$ cat config.mk
export PLATFORM = asap7
export DESIGN_NAME = rf_writeback
export DESIGN_NICKNAME = d
export VERILOG_FILES = /design/src/rtl/cpu_pkg.sv /design/src/rtl/flag_merge.sv /design/src/rtl/rf_writeback.sv
export SDC_FILE = /design/constraint.sdc
export NUM_CORES = 1
export LEC_CHECK = 0
export ABC_AREA = 1
export BUFFER_PORTS_ARGS = -buffer_cell BUFx2_ASAP7_75t_R
export CAP_MARGIN = 25
export CELL_PAD_IN_SITES_DETAIL_PLACEMENT = 1
export CELL_PAD_IN_SITES_GLOBAL_PLACEMENT = 2
export CORE_MARGIN = 2
export CORE_UTILIZATION = 31
export CORNER = WC
export DETAILED_ROUTE_END_ITERATION = 12
export PLACE_DENSITY = 0.93
export RECOVER_POWER = 25
export SKIP_LAST_GASP = 1
export SYNTH_ARGS = -nofsm -noshare
export SYNTH_HDL_FRONTEND = slang
export SYNTH_HIERARCHICAL = 1
export SYNTH_MINIMUM_KEEP_SIZE = 0
export SYNTH_SLANG_ARGS = --single-unit
$ cat constraint.sdc
# times in ps, capacitances in fF
create_clock -name clk_i -period 420 [get_ports clk_i]
set_clock_uncertainty 5 [all_clocks]
set_input_delay 84 -clock clk_i [delete_from_list [all_inputs] [get_ports clk_i]]
set_output_delay 84 -clock clk_i [all_outputs]
set_load 1 [all_outputs]
$ cat src/rtl/cpu_pkg.sv
// Shared CPU definitions: register ids, P flag bit positions and writeback
// FSM state/request types.
package cpu_pkg;

    localparam int unsigned BYTE     = 8;
    localparam int unsigned WORD     = 16;
    localparam int unsigned REG_ID_W = 3;

    typedef enum logic [REG_ID_W-1:0] {
        REG_A  = 3'd0,
        REG_X  = 3'd1,
        REG_Y  = 3'd2,
        REG_SP = 3'd3,
        REG_P  = 3'd4
    } reg_id_t;

    localparam int unsigned FLAG_N = 7;
    localparam int unsigned FLAG_V = 6;
    localparam int unsigned FLAG_U = 5;
    localparam int unsigned FLAG_B = 4;
    localparam int unsigned FLAG_D = 3;
    localparam int unsigned FLAG_I = 2;
    localparam int unsigned FLAG_Z = 1;
    localparam int unsigned FLAG_C = 0;

    typedef enum logic [1:0] {
        IDLE   = 2'd0,
        WR_DST = 2'd1,
        WR_P   = 2'd2
    } wb_state_t;

    typedef struct packed {
        logic            dst_en;
        reg_id_t         dst;
        logic [BYTE-1:0] data;
        logic [BYTE-1:0] mask;
        logic [BYTE-1:0] val;
    } wb_req_t;

endpackage

$ cat src/rtl/flag_merge.sv
// Merges a result's N/Z and requested C/V/I/D bits into the status register.
// Purely combinational; also used by the interrupt/PHP path.
module flag_merge
    import cpu_pkg::*;
#(
    parameter bit P_B_KEEP = 1'b1
) (
    input  logic [BYTE-1:0] i_p_old,
    input  logic [BYTE-1:0] i_data,
    input  logic [BYTE-1:0] i_mask,
    input  logic [BYTE-1:0] i_val,
    output logic [BYTE-1:0] o_p_new
);

    logic [BYTE-1:0] w_eff_val;
    logic [BYTE-1:0] w_eff_mask;

    // N/Z always derive from the result byte; bit 5 reads as 1 and is never masked in
    always_comb begin
        w_eff_val          = i_val;
        w_eff_val[FLAG_N]  = i_data[BYTE-1];
        w_eff_val[FLAG_Z]  = (i_data == '0);
        w_eff_mask         = i_mask;
        w_eff_mask[FLAG_U] = 1'b0;
        if (P_B_KEEP) begin
            w_eff_mask[FLAG_B] = 1'b0;
        end
        o_p_new         = (i_p_old & ~w_eff_mask) | (w_eff_val & w_eff_mask);
        o_p_new[FLAG_U] = 1'b1;
    end

endmodule

$ cat src/rtl/rf_writeback.sv
// Writeback stage: writes the destination register, then read-modify-writes P,
// while sharing the register file address port with decode reads.
module rf_writeback
    import cpu_pkg::*;
#(
    parameter bit P_B_KEEP = 1'b1
) (
    input  logic            clk_i,
    input  logic            rstn_i,
    input  logic            wb_valid_i,
    output logic            wb_ready_o,
    input  logic            wb_dst_en_i,
    input  reg_id_t         wb_dst_i,
    input  logic [BYTE-1:0] wb_data_i,
    input  logic [BYTE-1:0] wb_flag_mask_i,
    input  logic [BYTE-1:0] wb_flag_val_i,
    output logic            wb_done_o,
    input  reg_id_t         rd_addr_i,
    output logic [BYTE-1:0] rd_data_o,
    output logic            rd_valid_o,
    output reg_id_t         rf_addr_o,
    output logic            rf_we_o,
    output logic [WORD-1:0] rf_wdata_o,
    input  logic [WORD-1:0] rf_rdata_i
);

    wb_state_t       r_state;
    wb_state_t       w_state_nxt;
    wb_req_t         r_req;
    logic            r_done;
    logic            w_done_nxt;
    logic            w_accept;
    logic [BYTE-1:0] w_p_new;
    logic            w_unused;

    assign w_accept   = wb_valid_i & wb_ready_o;
    assign wb_done_o  = r_done;
    assign rd_data_o  = rf_rdata_i[BYTE-1:0];
    assign w_unused   = ^rf_rdata_i[WORD-1:BYTE];

    flag_merge #(
        .P_B_KEEP (P_B_KEEP)
    ) u_flag_merge (
        .i_p_old  (rf_rdata_i[BYTE-1:0]),
        .i_data   (r_req.data),
        .i_mask   (r_req.mask),
        .i_val    (r_req.val),
        .o_p_new  (w_p_new)
    );

    // State, latched request and retire pulse
    always_ff @(posedge clk_i or negedge rstn_i) begin
        if (!rstn_i) begin
            r_state <= IDLE;
            r_req   <= '0;
            r_done  <= 1'b0;
        end else begin
            r_state <= w_state_nxt;
            r_done  <= w_done_nxt;
            if (w_accept) begin
                r_req.dst_en <= wb_dst_en_i;
                r_req.dst    <= wb_dst_i;
                r_req.data   <= wb_data_i;
                r_req.mask   <= wb_flag_mask_i;
                r_req.val    <= wb_flag_val_i;
            end
        end
    end

    // Next state and register file port mux
    always_comb begin
        w_state_nxt = r_state;
        w_done_nxt  = 1'b0;
        wb_ready_o  = 1'b0;
        rd_valid_o  = 1'b0;
        rf_addr_o   = rd_addr_i;
        rf_we_o     = 1'b0;
        rf_wdata_o  = '0;
        case (r_state)
            IDLE: begin
                wb_ready_o = 1'b1;
                rd_valid_o = 1'b1;
                if (wb_valid_i) begin
                    if (wb_dst_en_i) begin
                        w_state_nxt = WR_DST;
                    end else if (wb_flag_mask_i != '0) begin
                        w_state_nxt = WR_P;
                    end else begin
                        w_done_nxt = 1'b1;
                    end
                end
            end
            WR_DST: begin
                rf_addr_o  = r_req.dst;
                rf_we_o    = 1'b1;
                rf_wdata_o = WORD'(r_req.data);
                // An explicit write to P supersedes the flag update
                if (r_req.mask != '0 && r_req.dst != REG_P) begin
                    w_state_nxt = WR_P;
                end else begin
                    w_state_nxt = IDLE;
                    w_done_nxt  = 1'b1;
                end
            end
            WR_P: begin
                rf_addr_o   = REG_P;
                rf_we_o     = 1'b1;
                rf_wdata_o  = WORD'(w_p_new);
                w_state_nxt = IDLE;
                w_done_nxt  = 1'b1;
            end
            default: begin
                w_state_nxt = IDLE;
            end
        endcase
    end

endmodule

# Word level (Yosys, flattened, before mapping)
# Cells that the tools add are included.
# word_totals
ff_bits,29
input_bits,50
output_inout_bits,31
word_cells,37
# classes
n_eq_ne,5
n_mux,14
n_bitwise,5
reduce_logical,7
# op_table
cell,count
AND 8 bit,2
case mux 8 bit (2 select lines),1
nonzero test 8 bit,2
zero test 8 bit,1
two-way mux 2 bit,4
inverter 8 bit,1
OR 8 bit,1
two-way mux 1 bit,6
!= test 3 bit (second input constant),2
case mux 3 bit (2 select lines),1
case mux 2 bit (2 select lines),1
case mux 1 bit (3 select lines),1
equality test 2 x 1 -> 1 bit (second input constant),1
equality test 2 bit (second input constant),1
zero test 2 bit,1
!= test 2 bit (second input constant),1
AND reduction 2 bit,1
OR reduction 2 bit,1
AND 1 bit,1
logical AND 1 bit,1

# Logic depth before layout (Yosys ltp)
# Gate-level depths: netlist of the first run.
# logic_depth
ltp_word,5
mapped_depth,6

# By module
# Netlist of the first run, hierarchy kept.
# modules_own_cells
module,instances,cells_each,area_per_inst_um2,seq_area_each_um2
rf_writeback,1,187,25.296,11.372
flag_merge,1,27,2.143,0.000

# Worst setup path after synthesis of the first run
# OpenSTA, ideal clock, no wires.
# synth_path
path_kind,flip-flop to output port
from,register r_state[0]
to,output rf_addr_o[2]
arrival_time_ps,275.0
required_time_ps,331.0
slack_ps,56.0
stages_incl_launch_ff,6
path_cell_list,DFFASRHQNx1 -> INVx1 -> NOR2x1 -> NOR2x1 -> AO22x1 -> INVx1
# synth_via
elab_chain_cells,2
elab_cells_between_ends,3
# synth_rtl
item,line_no,rtl
from (decl),rf_writeback.sv:27,wb_state_t r_state;
from (signal assigned),rf_writeback.sv:58,r_state <= w_state_nxt;
equality test 2 bit / equality test 2 x 1 -> 1 bit (equally long branches),rf_writeback.sv:79,case (r_state)
case mux 3 bit (2 select lines) (*),rf_writeback.sv:79,
to (decl),rf_writeback.sv:21,"output reg_id_t rf_addr_o,"
# Every way passes the cells marked *; elsewhere a longest branch is shown, timed or not.

# Worst setup path after layout of the first run
# Same ends and word-level chain as after synthesis.

==> results of run 1 <==
[state kept, by name, summed over array words and instances, names as in the netlist]
signal / count
r_req: 23
r_state: 2
wb_done_o: 1
[layout make-up]
type / instances / area share
repair buffers: 73 / 0.178
flip-flops and latches: 26 / 0.311
well taps: 64 / 0.0589
inverters: 33 / 0.0465
tie cells: 35 / 0.0483
clock buffers: 4 / 0.0124
multi-input cells: 107 / 0.345
[per-layer routing]
layer | global-route usage | share of wire | vias to the layer above
M7 | 0 | 0 | -
M6 | 0 | 0 | 0
M5 | 0.0190 | 0.086 | 0
M4 | 0.0214 | 0.094 | 40
M3 | 0.0795 | 0.43 | 92
M2 | 0.0871 | 0.39 | 952
M1 | - | - | 718
[cells in the final DEF, fill, tap and decap left out, drive strengths merged, types with 3 or more instances in the layout]
cell type   n
OAI21       4
AO21       28
AOI21       3
DFFASRHQN  26
AND3        3
BUF        77
NOR2       37
AND2        9
INV        33
TIELO       8
NAND3       3
AO22       11
TIEHI      27
NAND2       7
[report_power, final]
| part | switching [W] | internal [W] | leakage (nW) |
|---|---|---|---|
| Combinational | 0.0000461 | 0.0000511 | 232 |
| Clock | 0.0000175 | 0.0000121 | 6.13 |
| Sequential | 0.0000111 | 0.0000684 | 59.8 |
[metrics by stage]
step                setup TNS, ps  setup slack, ps  power [W]  cells
CTS                          -374            -33.1   0.000205    339
finish                       -301            -27.6   0.000206    342
global placement                0             51.9   0.000168    328
detailed placement              0             48.4   0.000170    328
global route                 -510            -43.3   0.000217    342
floorplan                       0             56.0   0.000156    228
[how the worst max path moves through the flow]
stage / start / end / slack, ps
floorplan: r_state[0] / rf_addr_o[2] / 56
global placement: r_state[0] / rf_wdata_o[0] / 52
detailed placement: r_state[0] / rf_wdata_o[0] / 48
CTS: r_state[0] / rf_addr_o[2] / -33
global route: r_state[0] / rf_addr_o[2] / -43
finish: r_state[0] / rf_addr_o[2] / -28
[what timing repair did]
action	in CTS	in global routing
pin swaps	2	4
gates resized for setup	11	13
gates cloned	0	0
endpoints found under the setup margin	12	14
setup buffers	7	3
==> qor.csv, run 1 <==
stage;metric;value;unit
outcome;status;finished, violations left;
outcome;failing checks;setup timing;
die;Core Region;77.0;um2
worst_setup_path;CP required;331;ps
worst_setup_path;max incr delay on CP;114;ps
cells_and_area;area delta synth->final;27.1;%
die;Die ar.;168;um2
sta;Hold WS;18.1;ps
worst_setup_path;RR Startpoint;r_state[1];
place;Final GP Congestion;0.526;
sta;final worst slack;-27.6;ps
cells_and_area;Post-Layout Inst Area;31.7;um2
die;Die Ht;13.0;um
worst_setup_path;Setup CP Type;reg -> out;
die;Site Rows;32;
power_and_ir_drop;static leakage;298;nW
place;dpl cell area;30.0;um2
route;DR pass1 iterations;3;
worst_setup_path;CP delay by family, top;flip-flops;
sta;Hold Vio Cnt, Final;0;
power_and_ir_drop;PD cells;6510;mW/mm2
place;hpwl dp;473;um
sta;Worst Tran Pin Value;179;ps
cts;CTS tree;built;
sta;Tmin final;448;ps
sta;Achievable Freq;2230;MHz
min_path;hold depth;2;
route;Vias/cell;5.27;
cts;CTS sink count;26;
route;Avg WL per Cell;1.67;um
sta;relative slew slack;0.439;
cts;Root Buffer;BUFx2;
route;M4 routed WL;54;um
global_route;largest net degree at the start of global routing;48;
cts;cts hold-fix bufs;0;
worst_setup_path;most frequent cell on the critical path;INVx2;
cells_and_area;fill count;537;
route;wl on M2;222;um
route;DRT iter0 DRCs;40;
cells_and_area;Final #Nets;329;
route;ANT nets after route;0;
global_route;GR Overflow Total;0;
die;Initial Util;0.324;
cells_and_area;Reg area;9.86;um2
sta;endpoints failing setup;14;
min_path;Hold Crit Endpoint;r_state[0];
synthesis;mean post-synth cell area;0.127;um2
synthesis;synth warn;33;
cells_and_area;fraction of layout cells with a size suffix above 1;0.424;
worst_setup_path;register-to-register setup slack;34;ps
min_path;Worst Hold Class;in -> reg;
flow_run;Max-cap violations;0;
die;Die W;13.0;um
global_route;Total Routing Usage GR;0.0421;
worst_setup_path;Worst Path Max Fanout;5;
worst_setup_path;Crit Reg-Reg Endpoint;r_req[22];
sta;final period utilization;1.07;
worst_setup_path;CP cell instances;INVx2 > AND2x4 > NOR2x2 > AO22x2 > INVx2 > BUFx3;
worst_setup_path;Register-to-Register Path Depth;4;
worst_setup_path;endpoint class of the critical path;primary output;
cts;Clk Latency, worst-skew pair;76;ps
cts;CTS Buffer Depth;2;
min_path;Min-Delay Startpoint;wb_dst_en_i;
sta;final max-slew violation count;0;
synthesis;Netlist Area Pre-Place;24.9;um2
cells_and_area;Final Util;0.412;
cts;CTS Buf Count;3;
route;Residual DRC;0;
cts;Reg clk slew, reported paths;70;ps
power_and_ir_drop;VDD IR max;1.28;mV
worst_setup_path;Worst path slowest cell;DFFASRHQNx1;
die;num ports;81;
route;total number of vias;1802;
sta;RSZ-0062 raised after global routing;true;
route;M3 wire len;246;um
route;routed wire length;572;um
cells_and_area;multi-input gate area in the final layout;10.9;um2
worst_setup_path;Critical Path Start Type;register;
cells_and_area;n_diodes;0;
worst_setup_path;arrival time at the worst endpoint;359;ps
worst_setup_path;Worst path depth;6;
synthesis;Mapped Cells;196;
global_route;vias in the first global route;1862;
worst_setup_path;CP Buf/Inv Count;3;
cts;H-Tree Depth;1;
place;port bufs;58;
global_route;first-pass GRT wire length;909;um
Power figures use the tool's default switching activity.
==> inputs of run 2 (changes only) <==
--- a/config.mk
+++ b/config.mk
@@ -15,8 +15,9 @@
 export CORNER = WC
 export DETAILED_ROUTE_END_ITERATION = 12
 export PLACE_DENSITY = 0.93
-export RECOVER_POWER = 25
+export RECOVER_POWER = 100
 export SKIP_LAST_GASP = 1
+export SLEW_MARGIN = 30
 export SYNTH_ARGS = -nofsm -noshare
 export SYNTH_HDL_FRONTEND = slang
 export SYNTH_HIERARCHICAL = 1
==> run 2 against run 1 <==
  * Die area did not move
  * Highest routed layer unchanged
  * Clock power about the same
  * Critical endpoint unchanged
  * Maximum frequency barely moved
  * Largest cell class unchanged
  * Cell count stayed put
  * The run still ends with setup timing unresolved
  * Design area decreased by 0.14%
==> qor.csv, run 2 (synthesis gave the netlist of run 1 again) <==
stage;metric;value;unit;change
worst_setup_path;Crit Reg-Reg Endpoint;r_req[22];;
sta;RSZ-0062 raised after global routing;true;;
worst_setup_path;Setup CP Type;reg -> out;;
route;DR pass1 iterations;3;;unchanged
global_route;Total Routing Usage GR;0.0421;;unchanged
cts;Root Buffer;BUFx2;;
route;total number of vias;1802;;unchanged
min_path;Worst Hold Class;in -> reg;;
cells_and_area;n_diodes;0;;unchanged
place;hpwl dp;473;um;unchanged
global_route;first-pass GRT wire length;909;um;unchanged
place;port bufs;58;;unchanged
cells_and_area;fill count;539;;+0.37%
sta;final period utilization;1.07;;about the same
route;routed wire length;572;um;unchanged
cells_and_area;Final #Nets;329;;unchanged
outcome;failing checks;setup timing;;
die;num ports;81;;unchanged
place;Final GP Congestion;0.526;;unchanged
flow_run;Max-cap violations;0;;unchanged
cells_and_area;Final Util;0.411;;-0.000568
route;M3 wire len;246;um;unchanged
worst_setup_path;RR Startpoint;r_state[1];;
global_route;vias in the first global route;1862;;unchanged
worst_setup_path;endpoint class of the critical path;primary output;;
route;DRT iter0 DRCs;40;;unchanged
sta;Achievable Freq;2230;MHz;about the same
worst_setup_path;register-to-register setup slack;-5;ps;-39 ps
cts;CTS sink count;26;;unchanged
route;Vias/cell;5.27;;unchanged
worst_setup_path;Crit. Startpoint;r_state[0];;
cts;CTS tree;built;;
sta;endpoints failing setup;20;;+6
cts;Clk Latency, worst-skew pair;76;ps;about the same
cells_and_area;Reg area;9.86;um2;unchanged
die;Die W;13.0;um;unchanged
global_route;largest net degree at the start of global routing;48;;unchanged
route;ANT nets after route;0;;unchanged
die;Initial Util;0.324;;unchanged
cts;CTS Buffer Depth;2;;unchanged
cells_and_area;area delta synth->final;27.0;%;
route;Avg WL per Cell;1.67;um;unchanged
cells_and_area;Largest register FFs;23;;unchanged
place;placement-stage worst setup slack;48.4;ps;unchanged
cts;CTS Buf Count;3;;unchanged
sta;final max-slew violation count;0;;unchanged
die;Site Rows;32;;unchanged
min_path;hold depth;2;;unchanged
cells_and_area;most frequent cells in the layout;BUFx2, NOR2x1, INVx1;;
sta;Hold WS;18.1;ps;-0.00400 ps
die;Die Ht;13.0;um;unchanged
cells_and_area;Reg with most FFs;r_req;;
power_and_ir_drop;VDD IR max;1.28;mV;about the same
sta;Worst Tran Pin Value;179;ps;-0.00296 ps
worst_setup_path;Register-to-Register Path Depth;4;;unchanged
route;wl on M2;222;um;unchanged
cells_and_area;multi-input gate area in the final layout;10.9;um2;unchanged
sta;relative slew slack;0.439;;about the same
power_and_ir_drop;PD cells;6520;mW/mm2;about the same
sta;Tmin final;448;ps;+0.00400 ps
worst_setup_path;Worst Path Max Fanout;5;;unchanged
die;Core Region;77.0;um2;unchanged
outcome;status;finished, violations left;;
sta;Hold Vio Cnt, Final;0;;unchanged
route;M4 routed WL;54;um;unchanged
worst_setup_path;Critical Path Start Type;register;;
cts;Reg clk slew, reported paths;70;ps;about the same
worst_setup_path;arrival time at the worst endpoint;359;ps;about the same
route;Residual DRC;0;;unchanged
worst_setup_path;CP required;331;ps;about the same
power_and_ir_drop;static leakage;297;nW;-0.48%
cts;H-Tree Depth;1;;unchanged
worst_setup_path;Critical path destination;rf_addr_o[2];;
die;Die ar.;168;um2;unchanged
sta;final worst slack;-27.6;ps;-0.00400 ps
global_route;GR Overflow Total;0;;unchanged
cells_and_area;fraction of layout cells with a size suffix above 1;0.424;;unchanged
cells_and_area;commonest non-fill, non-tap cell in the layout;BUFx2;;
==> run 2: cell count changes in the layout (fill, tap and decap cells not counted) <==
cell,delta
BUFx4,+1
BUFx6f,-1
==> run 2: how the worst min path moves through the flow <==
stage                      from         end  slack [ps]
finish              wb_dst_en_i  r_state[0]          18
global route         wb_valid_i  r_state[0]          13
CTS                 wb_dst_en_i  r_state[0]          16
detailed placement     r_req[3]    r_req[3]         108
global placement       r_req[3]    r_req[3]         108
floorplan                rstn_i    r_req[0]          51
==> run 2: layout make-up <==
type / instances / area share
clock buffers: 4 / 0.0124
inverters: 33 / 0.0465
multi-input cells: 107 / 0.345
flip-flops and latches: 26 / 0.311
well taps: 64 / 0.0590
tie cells: 35 / 0.0484
repair buffers: 73 / 0.177
==> run 2: metrics by stage <==
step	setup TNS, ps	area, um2	power, W	instances
after floorplan	0	26.3	0.000156	228
after global placement	0	30.0	0.000168	328
after detailed placement	0	30.0	0.000170	328
after CTS	-374	31.3	0.000205	339
after global routing	-690	31.7	0.000217	342
final	-318	31.7	0.000206	342
==> run 2: power by group <==
| part | internal (W) | switching, W | total, W |
|---|---|---|---|
| clock | 0.0000121 | 0.0000175 | 0.0000296 |
| combinational | 0.0000510 | 0.0000460 | 0.0000972 |
| sequential | 0.0000684 | 0.0000111 | 0.0000795 |
| total | 0.000131 | 0.0000746 | 0.000206 |
==> run 2: worst max-delay path: stages, from the launching register on <==
cell	delay, ps
DFFASRHQNx1	114
INVx2	31
AND2x4	40
NOR2x2	20
AO22x2	43
INVx2	11
BUFx3	23
==> run 2: timing repair <==
item / 4_1_cts / 5_1_grt
pin swaps: 2 / 4
setup buffers: 7 / 3
hold buffers: 0 / 0
gates resized for setup: 11 / 13
endpoints found under the setup margin: 12 / 14
==> run 2: routing by layer <==
| layer | GRT usage | share of wire | vias to the layer above |
|---|---|---|---|
| M1 | - | - | 718 |
| M6 | 0 | 0 | 0 |
| M3 | 0.0795 | 0.43 | 92 |
| M7 | 0 | 0 | - |
| M2 | 0.0871 | 0.39 | 952 |
| M5 | 0.0190 | 0.086 | 0 |
| M4 | 0.0214 | 0.094 | 40 |
